### src/rtl/memory_port_arbiter.sv
// Round-robin arbiter sharing one memory port between fetch and load/store.
// One transaction in flight; a timer forces an error completion on a dead slave.
module memory_port_arbiter #(
  parameter int XLEN           = 32,
  parameter int TIMEOUT_CYCLES = 255
) (
  input  logic              i_Clock,
  input  logic              i_Reset,
  input  logic              i_Ifetch_Req,
  input  logic [XLEN-1:0]   i_Ifetch_Addr,
  output logic [XLEN-1:0]   o_Ifetch_Data,
  output logic              o_Ifetch_Done,
  input  logic              i_Data_Req,
  input  logic [XLEN-1:0]   i_Data_Addr,
  input  logic              i_Data_Write_Enable,
  input  logic [XLEN-1:0]   i_Data_Write_Data,
  input  logic [XLEN/8-1:0] i_Data_Strobe,
  output logic [XLEN-1:0]   o_Data_Read_Data,
  output logic              o_Data_Done,
  output logic              o_Error,
  output logic              o_Mem_Req_Valid,
  input  logic              i_Mem_Req_Ready,
  output logic [XLEN-1:0]   o_Mem_Addr,
  output logic              o_Mem_Write_Enable,
  output logic [XLEN-1:0]   o_Mem_Write_Data,
  output logic [XLEN/8-1:0] o_Mem_Strobe,
  input  logic              i_Mem_Resp_Valid,
  input  logic [XLEN-1:0]   i_Mem_Resp_Data,
  input  logic              i_Mem_Resp_Error,
  output logic              o_Busy,
  output logic              o_Grant
);

  localparam int SW = XLEN / 8;
  localparam int TW = $clog2(TIMEOUT_CYCLES + 1);

  typedef enum logic [1:0] {
    IDLE,
    ISSUE,
    WAIT_RESP,
    DONE
  } state_t;

  state_t          state_q;
  logic [TW-1:0]   timer_q;
  logic            last_q;
  logic            grant_q;
  logic            req_valid_q;
  logic [XLEN-1:0] addr_q;
  logic            we_q;
  logic [XLEN-1:0] wdata_q;
  logic [SW-1:0]   strb_q;
  logic [XLEN-1:0] fdata_q;
  logic [XLEN-1:0] ddata_q;
  logic            fdone_q;
  logic            ddone_q;
  logic            err_q;

  logic            grant_d;
  logic            tmo_d;
  logic            fin_d;
  logic            fin_err_d;
  logic [XLEN-1:0] fin_data_d;

  // Tie goes to whoever did not win last time.
  always_comb begin
    grant_d = i_Data_Req;
    if (i_Ifetch_Req && i_Data_Req) begin
      grant_d = ~last_q;
    end
  end

  // A real accept or response in the timeout cycle wins over the timeout.
  always_comb begin
    tmo_d      = (timer_q >= TW'(TIMEOUT_CYCLES - 1));
    fin_d      = 1'b0;
    fin_err_d  = 1'b1;
    fin_data_d = '0;
    if (state_q == ISSUE) begin
      fin_d = ~i_Mem_Req_Ready & tmo_d;
    end else if (state_q == WAIT_RESP) begin
      fin_d = i_Mem_Resp_Valid | tmo_d;
      if (i_Mem_Resp_Valid) begin
        fin_err_d  = i_Mem_Resp_Error;
        fin_data_d = i_Mem_Resp_Data;
      end
    end
  end

  always_ff @(posedge i_Clock) begin
    if (i_Reset) begin
      state_q     <= IDLE;
      timer_q     <= '0;
      last_q      <= 1'b1;
      grant_q     <= 1'b0;
      req_valid_q <= 1'b0;
      addr_q      <= '0;
      we_q        <= 1'b0;
      wdata_q     <= '0;
      strb_q      <= '0;
      fdata_q     <= '0;
      ddata_q     <= '0;
      fdone_q     <= 1'b0;
      ddone_q     <= 1'b0;
      err_q       <= 1'b0;
    end else begin
      fdone_q <= 1'b0;
      ddone_q <= 1'b0;
      err_q   <= 1'b0;
      case (state_q)
        IDLE: begin
          if (i_Ifetch_Req || i_Data_Req) begin
            state_q     <= ISSUE;
            timer_q     <= '0;
            grant_q     <= grant_d;
            last_q      <= grant_d;
            req_valid_q <= 1'b1;
            addr_q      <= grant_d ? i_Data_Addr : i_Ifetch_Addr;
            we_q        <= grant_d & i_Data_Write_Enable;
            wdata_q     <= grant_d ? i_Data_Write_Data : '0;
            strb_q      <= grant_d ? i_Data_Strobe : '0;
          end
        end
        ISSUE, WAIT_RESP: begin
          timer_q <= timer_q + TW'(1);
          if (fin_d) begin
            state_q     <= DONE;
            req_valid_q <= 1'b0;
            err_q       <= fin_err_d;
            if (grant_q) begin
              ddone_q <= 1'b1;
              ddata_q <= fin_data_d;
            end else begin
              fdone_q <= 1'b1;
              fdata_q <= fin_data_d;
            end
          end else if (state_q == ISSUE && i_Mem_Req_Ready) begin
            state_q     <= WAIT_RESP;
            req_valid_q <= 1'b0;
          end
        end
        DONE: begin
          state_q <= IDLE;
        end
        default: begin
          state_q <= IDLE;
        end
      endcase
    end
  end

  assign o_Ifetch_Data      = fdata_q;
  assign o_Ifetch_Done      = fdone_q;
  assign o_Data_Read_Data   = ddata_q;
  assign o_Data_Done        = ddone_q;
  assign o_Error            = err_q;
  assign o_Mem_Req_Valid    = req_valid_q;
  assign o_Mem_Addr         = addr_q;
  assign o_Mem_Write_Enable = we_q;
  assign o_Mem_Write_Data   = wdata_q;
  assign o_Mem_Strobe       = strb_q;
  assign o_Busy             = (state_q != IDLE);
  assign o_Grant            = grant_q;

endmodule

### config.mk
export PLATFORM = ihp-sg13g2
export DESIGN_NAME = memory_port_arbiter
export DESIGN_NICKNAME = d
export VERILOG_FILES = /design/src/rtl/memory_port_arbiter.sv
export SDC_FILE = /design/constraint.sdc
export NUM_CORES = 1
export LEC_CHECK = 0
export ABC_AREA = 1
export BUFFER_PORTS_ARGS = -buffer_cell sg13g2_buf_2
export CAP_MARGIN = 20
export CORE_ASPECT_RATIO = 1.25
export CORE_MARGIN = 20
export CORE_UTILIZATION = 29
export CTS_BUF_LIST = sg13g2_buf_4 sg13g2_buf_8 sg13g2_buf_16
export DETAILED_ROUTE_END_ITERATION = 6
export SYNTH_ARGS = -nofsm -noshare
export SYNTH_HDL_FRONTEND = slang
export SYNTH_SLANG_ARGS = --single-unit
export TNS_END_PERCENT = 20
### constraint.sdc
create_clock -name i_Clock -period 2.2 [get_ports i_Clock]
set_input_delay 0.33 -clock i_Clock [delete_from_list [all_inputs] [get_ports i_Clock]]
set_output_delay 0.33 -clock i_Clock [all_outputs]
set_load 0.1 [all_outputs]
==> impl_metrics.tcl, run 1 <==
set metrics [dict create \
    hold_violations 0 \
    drive_gt1_frac 0.258 \
    fin_crit_sh 0.722 \
    nets 1466 \
    metal4WireLength_um 920 \
    critPathLaunchType "flip-flop" \
    start_util 0.297 \
    cp_max_fo 8 \
    antenna_cells 0 \
    setup_viol 0 \
    die-area_um2 63200 \
    cts_made_buffers 49 \
    synth_area_um2 12900 \
    synth_top_cell_area_share 0.565 \
    dr.pass1.iters 5 \
    avgSynthCellArea_um2 15.8 \
    areaGrowthSynthToFinish_pct 40.5 \
    die_y_um 276 \
    vias 6839 \
    overflow 0 \
    power.density_nw_per_um2 552 \
    cts.sinks 149 \
    reg2reg_slack_ns 0.61 \
    final_util 0.417 \
    hp-start "i_Data_Write_Data[13]" \
    drc 0 \
    ys_warn_count 1 \
    status "complete, but fails checks" \
    place_hpwl_mm 29.1 \
    ctsResizeCount 0 \
    fmax_mhz 630 \
    finalSetupTns_ns 0 \
    violations "fanout limit" \
    cts.htree.levels 5 \
    metal2_length_mm 20.2 \
    critPathCaptureType "flip-flop" \
    drt-total-wl_mm 35.2 \
    clk_path_buf_depth 3 \
    postCtsSetupBuffers 0 \
    clkTransAtPathRegs_ns 0.03 \
    r2r-start "state_q[1]$_SDFFE_PP0P_" \
    gp_congestion 0.526 \
    fanout_violations 1 \
    grt_max_degree 17 \
    skew_ns 0.00702 \
    vdd_drop_max_mv 63.6 \
    cts_tree "built" \
    rows 61 \
    grt_pass1_wl_mm 52.1 \
    drtIter0Drc 338 \
    final_cell_mix "buf_2 (282), nand2_1 (201), dfrbpq_1 (149), tiehi (149), nor2_1 (122)" \
    ios 279 \
    rsz0062_at_grt "false" \
    postCtsHoldBufs 0 \
    synth_cell_type_count 25 \
    nWellTaps 0 \
    r2r_end "o_Data_Read_Data[30]$_SDFFE_PP0P_" \
    io_buffers 278 \
    worst_pin_slew_ns 0.398 \
    yosys-top-cells-area "dfrbpq_1 (56%), nand2_1 (11%), nor2_1 (6.9%)" \
    holdPathStages 3 \
    core_area_um2 43500 \
    gr-usage-all-layers 0.0733 \
    clockRootBuffer "buf_8" \
    synth_top_area_cell "dfrbpq_1" \
    die_w_um 229 \
    antenna_found_initial 0 \
    netlist_instances 820 \
    top_layer_used "Metal5" \
    final_common_cell "buf_2" \
    clock_latency_ns 0.37 \
    worstHoldEndpoint "o_Mem_Write_Data[13]$_SDFFE_PP0P_" \
    path_class "reg2reg" \
    r2r_cells 10 \
    maxSlewHeadroom 0.841 \
    min_path_type "in2reg" \
    maxCapViolCount 0 \
    ys_seq_area_frac 0.565 \
    leakage_nw 1680 \
    synth.ff_latch_count 149 \
    fillers 2747 \
    dr_wl_metal3_mm 14.1 \
    finalCriticalPeriod_ns 1.59 \
    slew_violations 0 \
    required_ns 2.45 \
    post_drt_wl_per_cell_um 26.4 \
    postRouteAntennaNets 0 \
    worstPathArrival_ns 1.84 \
    via_per_inst 5.12 \
    grt_pass1_vias 7089 \
]
-- how the worst max path moves through the flow --
stage	to	cells after the start	start	slack, ns
CTS	o_Data_Read_Data[24]$_SDFFE_PP0P_	10	state_q[1]$_SDFFE_PP0P_	0.62
finish	o_Data_Read_Data[30]$_SDFFE_PP0P_	10	state_q[1]$_SDFFE_PP0P_	0.61
floorplan	o_Data_Read_Data[21]$_SDFFE_PP0P_	6	o_Grant$_SDFFE_PP0P_	0.92
detailed placement	o_Mem_Write_Data[21]$_SDFFE_PP0P_	8	i_Data_Req	0.51
global route	o_Data_Read_Data[30]$_SDFFE_PP0P_	10	state_q[1]$_SDFFE_PP0P_	0.45
global placement	o_Ifetch_Data[24]$_SDFFE_PP0P_	10	i_Mem_Req_Ready	0.55
-- cells in the mapped netlist, drive strengths merged --
master	n
nand2	207
dfrbpq	149
nor2	124
inv	74
buf	65
a21oi	44
a22oi	40
nand4	36
a221oi	32
nor2b	30
o21ai	9
nand3	4
nand2b	2
nand3b	2
nor3	1
tiehi	1
-- kinds of logic (layout without fill, tap and decap cells) --
group,after synthesis,after routing,synth area share
AOI/OAI and AO/OA,125,125,0.107
other,1,149,0.000562
DFF,149,149,0.565
and+or+nand+nor,406,406,0.247
buffers and inverters,139,506,0.0806
-- power breakdown --
| group | internal, mW | switching (mW) |
|---|---|---|
| clock network | 2.17 | 0.968 |
| registers | 4.16 | 0.124 |
| logic | 0.582 | 2.02 |
| total | 6.91 | 3.11 |
-- layer usage --
| metal | GRT usage | vias to the layer above |
|---|---|---|
| Metal1 | - | 3677 |
| Metal2 | 0.196 | 3049 |
| Metal3 | 0.104 | 111 |
| Metal4 | 0.00157 | 2 |
| Metal5 | 0 | - |
-- through the flow --
step / hold WS (ns) / setup WS (ns) / power [mW] / instance area, µm² / instances
final: 0.145 / 0.612 / 10.0 / 18200 / 1335
after floorplan: 0.279 / 0.920 / 6.26 / 14000 / 968
after CTS: 0.115 / 0.620 / 10.1 / 18200 / 1335
after detailed placement: 0.294 / 0.514 / 6.91 / 16600 / 1275
after global routing: 0.104 / 0.446 / 10.4 / 18200 / 1335
after global placement: 0.290 / 0.546 / 6.89 / 16600 / 1275
-- worst max-delay path, stage by stage (launching register included) --
cell and delay [ns]:
dfrbpq_1 0.20, inv_1 0.08, nand3b_1 0.16, nand2_2 0.12, buf_1 0.13, buf_1 0.17
buf_1 0.16, buf_1 0.19, nand4_1 0.15, nand2_1 0.06, nor2_1 0.04
-- area by class of cell --
type,instances,area [µm²],area share
clock buffers,49,1500,0.0828
repair buffers,372,3230,0.178
multi-input cells,531,4570,0.252
clock inverters,11,59.9,0.00330
tie cells,149,1080,0.0596
inverters,74,410,0.0226
flip-flops and latches,149,7300,0.402
-- sequential cells by signal, indices dropped and copies added (netlist names) --
| register | cells |
|---|---|
| o_Ifetch_Done | 1 |
| o_Mem_Write_Data | 32 |
| o_Mem_Write_Enable | 1 |
| o_Mem_Strobe | 4 |
| o_Data_Done | 1 |
| state_q | 2 |
| timer_q | 8 |
| o_Error | 1 |
| o_Grant | 1 |
| o_Mem_Req_Valid | 1 |
| o_Mem_Addr | 32 |
| o_Ifetch_Data | 32 |
| last_q | 1 |
| o_Data_Read_Data | 32 |
No activity file was read; power rests on OpenSTA's default activity.
==> run 2, diff against run 1 <==
Settings changed: ABC_AREA 1 to 0.
Clock period 2.2 ns to 1.4 ns, I/O delays scaled along.
==> impl_metrics.tcl, run 2 <==
set metrics [dict create \
    fmax_mhz 798 \
    final_common_cell "buf_2" \
    die-area_um2 65700 \
    ys.flop_type "dfrbpq_1" \
    nets 1452 \
    antenna_found_initial 0 \
    clkTransAtPathRegs_ns 0.03 \
    dr_wl_metal3_mm 15.6 \
    gr-usage-all-layers 0.0680 \
    finalSetupTns_ns 0 \
    die_w_um 233 \
    dr.pass1.iters 4 \
    violations "fanout limit" \
    drt-total-wl_mm 34.2 \
    avgSynthCellArea_um2 17.7 \
    rsz0062_at_grt "false" \
    cts_made_buffers 49 \
    skew_ns 0.00744 \
    path_class "reg2reg" \
    placed_cells 1236 \
    rows 63 \
    via_per_inst 5.07 \
    nWellTaps 0 \
    synth_cell_type_count 31 \
    clk_path_buf_depth 3 \
    synthTopCellsByCount "dfrbpq_1 (149), a21oi_1 (80), nor3_1 (71), nor2b_1 (66), mux2_1 (62)" \
    worstPathArrival_ns 1.50 \
    status "complete, but fails checks" \
    required_ns 1.65 \
    drive_gt1_frac 0.268 \
    cts.htree.levels 5 \
    hold_violations 0 \
    io_buffers 278 \
    finalCriticalPeriod_ns 1.25 \
    maxSlewHeadroom 0.896 \
    synth.ff_latch_count 149 \
    min_path_type "in2reg" \
    postCtsSetupBuffers 0 \
    worst_pin_slew_ns 0.260 \
    die_y_um 282 \
    cp_max_fo 8 \
    drtIter0Drc 249 \
    fanout_violations 1 \
    cts.sinks 149 \
    metal4WireLength_um 486 \
    ios 279 \
    postRouteAntennaNets 0 \
    grt_pass1_vias 7209 \
    start_util 0.295 \
    maxCapViolCount 0 \
    crit_path_start "state_q[0]$_SDFFE_PP0P_" \
    metal2_length_mm 18.2 \
    r2r-start "state_q[0]$_SDFFE_PP0P_" \
    clockRootBuffer "buf_8" \
    post_drt_wl_per_cell_um 25.9 \
    clock_latency_ns 0.37 \
    overflow 0 \
    synth_area_um2 13500 \
    grt_pass1_wl_mm 50.9 \
    ys_seq_area_frac 0.539 \
    drc 0 \
    critPathLaunchType "flip-flop" \
    final_cell_mix "buf_2 (292), tiehi (149), dfrbpq_1 (148)" \
    power.density_nw_per_um2 655 \
    fin_crit_sh 0.895 \
    setup_viol 0 \
    core_area_um2 46000 \
    synth_top_area_cell "dfrbpq_1" \
    cts_tree "built" \
    vias 6702 \
    yosysMostFrequentCell "dfrbpq_1" \
    leakage_nw 1790 \
    netlist_instances 763 \
    hp-start "i_Data_Write_Data[12]" \
    vdd_drop_max_mv 12.7 \
    synth_top_cell_area_share 0.539 \
    final_cells 1321 \
    gp_congestion 0.582 \
    areaGrowthSynthToFinish_pct 42.3 \
    grt_max_degree 17 \
    critPathCaptureType "flip-flop" \
    ys_warn_count 1 \
    place_hpwl_mm 27.6 \
    slew_violations 0 \
    antenna_cells 0 \
    yosys-top-cells-area "dfrbpq_1 (54%), mux2_1 (8.3%), a21oi_1 (5.4%)" \
]
==> run 2: cell count changes after synthesis, moves of 37 or more <==
| cell | before | now |
|---|---|---|
| nand2_1 | 201 | 42 |
| nor2_1 | 122 | 41 |
| nor3_1 | 1 | 71 |
| mux2_1 | 0 | 62 |
| a22oi_1 | 40 | 1 |
| nand3_1 | 4 | 42 |
| a21oi_1 | 43 | 80 |
| nor2b_1 | 29 | 66 |
==> run 2: critical path: stages, from the launching register on <==
cell and delay, ns:
dfrbpq_1 0.26, nor2b_1 0.18, a21o_1 0.17, nand3_1 0.10, buf_4 0.13, buf_2 0.15, mux2_1 0.15
==> run 2: area by class of cell <==
class / instances / area (µm²)
Clock buffer: 49 / 1500
Clock inverter: 11 / 59.9
Fill cell: 2830 / 26700
Inverter: 41 / 223
Multi-Input combinational cell: 503 / 5180
Sequential cell: 149 / 7300
Tie cell: 149 / 1080
Timing Repair Buffer: 419 / 3920
==> run 2: what timing repair did <==
item,in CTS,in global routing
endpoints found under the hold margin,22,3
resized for setup,0,2
hold buffers,22,3
endpoints found under the setup margin,0,8
==> run 2: per-stage QoR <==
step | setup WS, ns | cell area [µm²] | power (mW) | hold slack [ns] | utilization
after floorplan | 0.281 | 14600 | 7.20 | 0.286 | -
after global placement | 0.114 | 17300 | 7.69 | 0.281 | 0.376
after detailed placement | 0.0649 | 17300 | 7.70 | 0.283 | 0.376
after CTS | 0.0581 | 19200 | 12.7 | 0.000582 | 0.418
after global routing | 0.0217 | 19300 | 13.0 | 0.000162 | 0.419
final | 0.147 | 19300 | 12.6 | 0.0267 | 0.419
==> run 2: metal layers <==
layer | global-route usage | share of wire
Metal3 | 0.110 | 0.45
Metal5 | 0 | 0
Metal2 | 0.168 | 0.53
Metal4 | 0 | 0.014
==> run 2: logic make-up after synthesis <==
group                     after synthesis  synth area share
and+or+nand+nor                       343             0.230
DFF                                   149             0.539
buffers and inverters                 110            0.0779
AOI/OAI and AO/OA                      94            0.0649
muxes                                  64            0.0860
xor gates and xnor gates                2           0.00214
other                                   1          0.000536
==> run 2: worst paths after layout <==
kind                                                          end  slack, ns  cells past startpoint
worst min register to register   o_Mem_Write_Data[9]$_SDFFE_PP0P_       0.29                      2
worst max-delay path                o_Ifetch_Data[8]$_SDFFE_PP0P_       0.15                      6
worst max register to register      o_Ifetch_Data[8]$_SDFFE_PP0P_       0.15                      6
worst min-delay path            o_Mem_Write_Data[12]$_SDFFE_PP0P_       0.03                      3
==> run 2: where the power goes <==
group	internal, mW	switching [mW]
registers	6.00	0.0678
clock network	3.41	1.51
logic	0.488	1.14
total	9.90	2.72
==> run 3, diff against run 2 <==
Settings changed: BUFFER_PORTS_ARGS -buffer_cell sg13g2_buf_2 to not set, DONT_BUFFER_PORTS set to 1, SETUP_SLACK_MARGIN set to 0.4.
==> impl_metrics.tcl, run 3 (synthesized netlist as in run 2, its figures left out) <==
set metrics [dict create \
    ios 279 \
    fin_crit_sh 0.820 \
    critPathLaunchType "flip-flop" \
    antenna_cells 0 \
    worstPathArrival_ns 1.40 \
    placed_cells 1038 \
    metal2_length_mm 17.8 \
    clock_latency_ns 0.37 \
    grt_pass1_vias 6539 \
    crit_buf_inv 3 \
    via_per_inst 5.33 \
    cts_made_buffers 49 \
    clockRootBuffer "buf_8" \
    overflow 0 \
    clkTransAtPathRegs_ns 0.03 \
    critPathSlowestCell "dfrbpq_2" \
    place_area_um2 15300 \
    setup_viol 0 \
    cts_tree "built" \
    drt-total-wl_mm 34.3 \
    gp_congestion 0.581 \
    path_cells "nand4_1 -> o21ai_1 -> nand3_1 -> buf_4 -> buf_16 -> buf_16 -> mux2_1" \
    areaGrowthSynthToFinish_pct 41.6 \
    clk_path_buf_depth 3 \
    drc 0 \
    nWellTaps 0 \
    io_buffers 0 \
    required_ns 1.65 \
    postRouteAntennaNets 0 \
    gr-usage-all-layers 0.0646 \
    skew_ns 0.00949 \
    core_area_um2 46000 \
    dr.pass1.iters 4 \
    leakage_nw 1820 \
    critPathCaptureType "flip-flop" \
    antenna_found_initial 0 \
    maxSlewHeadroom 0.768 \
    hold-worst-slack_ns 0.0102 \
    drive_gt1_frac 0.149 \
    nets 1316 \
    p_total_mw 12.7 \
    drtIter0Drc 345 \
    final_util 0.417 \
    vdd_drop_max_mv 7.00 \
    final_cells 1185 \
    critical-path-top-delay-family "buffers and inverters" \
    cp_max_fo 8 \
    final_cell_mix "tiehi (149), dfrbpq_1 (141), buf_1 (131)" \
    fmax_mhz 872 \
    metal4WireLength_um 840 \
    worst_pin_slew_ns 0.582 \
    path_class "reg2reg" \
    vias 6318 \
    fanout_violations 5 \
    rsz0062_at_grt "true" \
    die-area_um2 65700 \
    grt_pass1_wl_mm 48.0 \
    final_common_cell "tiehi" \
    min_path_type "in2reg" \
    cts.sinks 149 \
    setup_ws_ns 0.253 \
    dr_wl_metal3_mm 15.7 \
    design_area_um2 19200 \
    start_util 0.295 \
    power.density_nw_per_um2 660 \
    grt_max_degree 150 \
    finalCriticalPeriod_ns 1.15 \
    rows 63 \
    post_drt_wl_per_cell_um 29.0 \
    place_hpwl_mm 24.4 \
    die_w_um 233 \
    violations "fanout limit" \
    finalSetupTns_ns 0 \
    slew_violations 0 \
    cts.htree.levels 5 \
    hold_violations 0 \
    dp_slack_ns 0.0769 \
    critical_path.max_stage_delay_ns 0.19 \
    die_y_um 282 \
    cpMostUsedCell "buf_16" \
    maxCapViolCount 0 \
    status "complete, but fails checks" \
]
run 3: cell count changes in the layout (fill, tap and decap cells not counted), sizes merged:
cell,before,now
buf,443,281
dlygate4sd3,25,51
run 3: layout make-up:
cell class / instances / area (µm²)
Fill cell: 2741 / 26800
Sequential cell: 149 / 7310
Multi-Input combinational cell: 503 / 5280
Timing Repair Buffer: 283 / 3710
Clock buffer: 49 / 1500
Tie cell: 149 / 1080
Inverter: 41 / 223
Clock inverter: 11 / 59.9
run 3: what timing repair did:
item,CTS,global route
pin swaps,9,35
hold buffers,38,14
setup endpoints to repair,286,286
resized for setup,76,102
setup buffers,16,19
hold endpoints to repair,53,43
run 3: final timing paths:
check                           slack, ns                        startpoint  cells past startpoint                                 to
worst max-delay path                 0.25           timer_q[7]$_SDFFE_PP0P_                      7  o_Data_Read_Data[12]$_SDFFE_PP0P_
worst min-delay path                 0.01                           i_Reset                      2  o_Data_Read_Data[17]$_SDFFE_PP0P_
worst max register to register       0.25           timer_q[7]$_SDFFE_PP0P_                      7  o_Data_Read_Data[12]$_SDFFE_PP0P_
worst min register to register       0.29  o_Mem_Write_Data[8]$_SDFFE_PP0P_                      2   o_Mem_Write_Data[8]$_SDFFE_PP0P_
run 3: worst reg2reg max path, delay by kind of cell, from the launching register on:
family | cells | stage delay, ns
simple gates | 2 | 0.25
compound gates | 1 | 0.18
flops | 1 | 0.19
buf+inv | 3 | 0.28
mux | 1 | 0.13
run 3: routing by layer:
metal	GRT usage	share of wire
Metal5	0	0
Metal4	0.000460	0.024
Metal3	0.104	0.46
Metal2	0.160	0.52
run 3: power breakdown:
| part | internal (mW) | switching, mW |
|---|---|---|
| Sequential | 6.00 | 0.0882 |
| Combinational | 0.536 | 1.10 |
| Clock | 3.41 | 1.52 |
| Total | 9.95 | 2.71 |
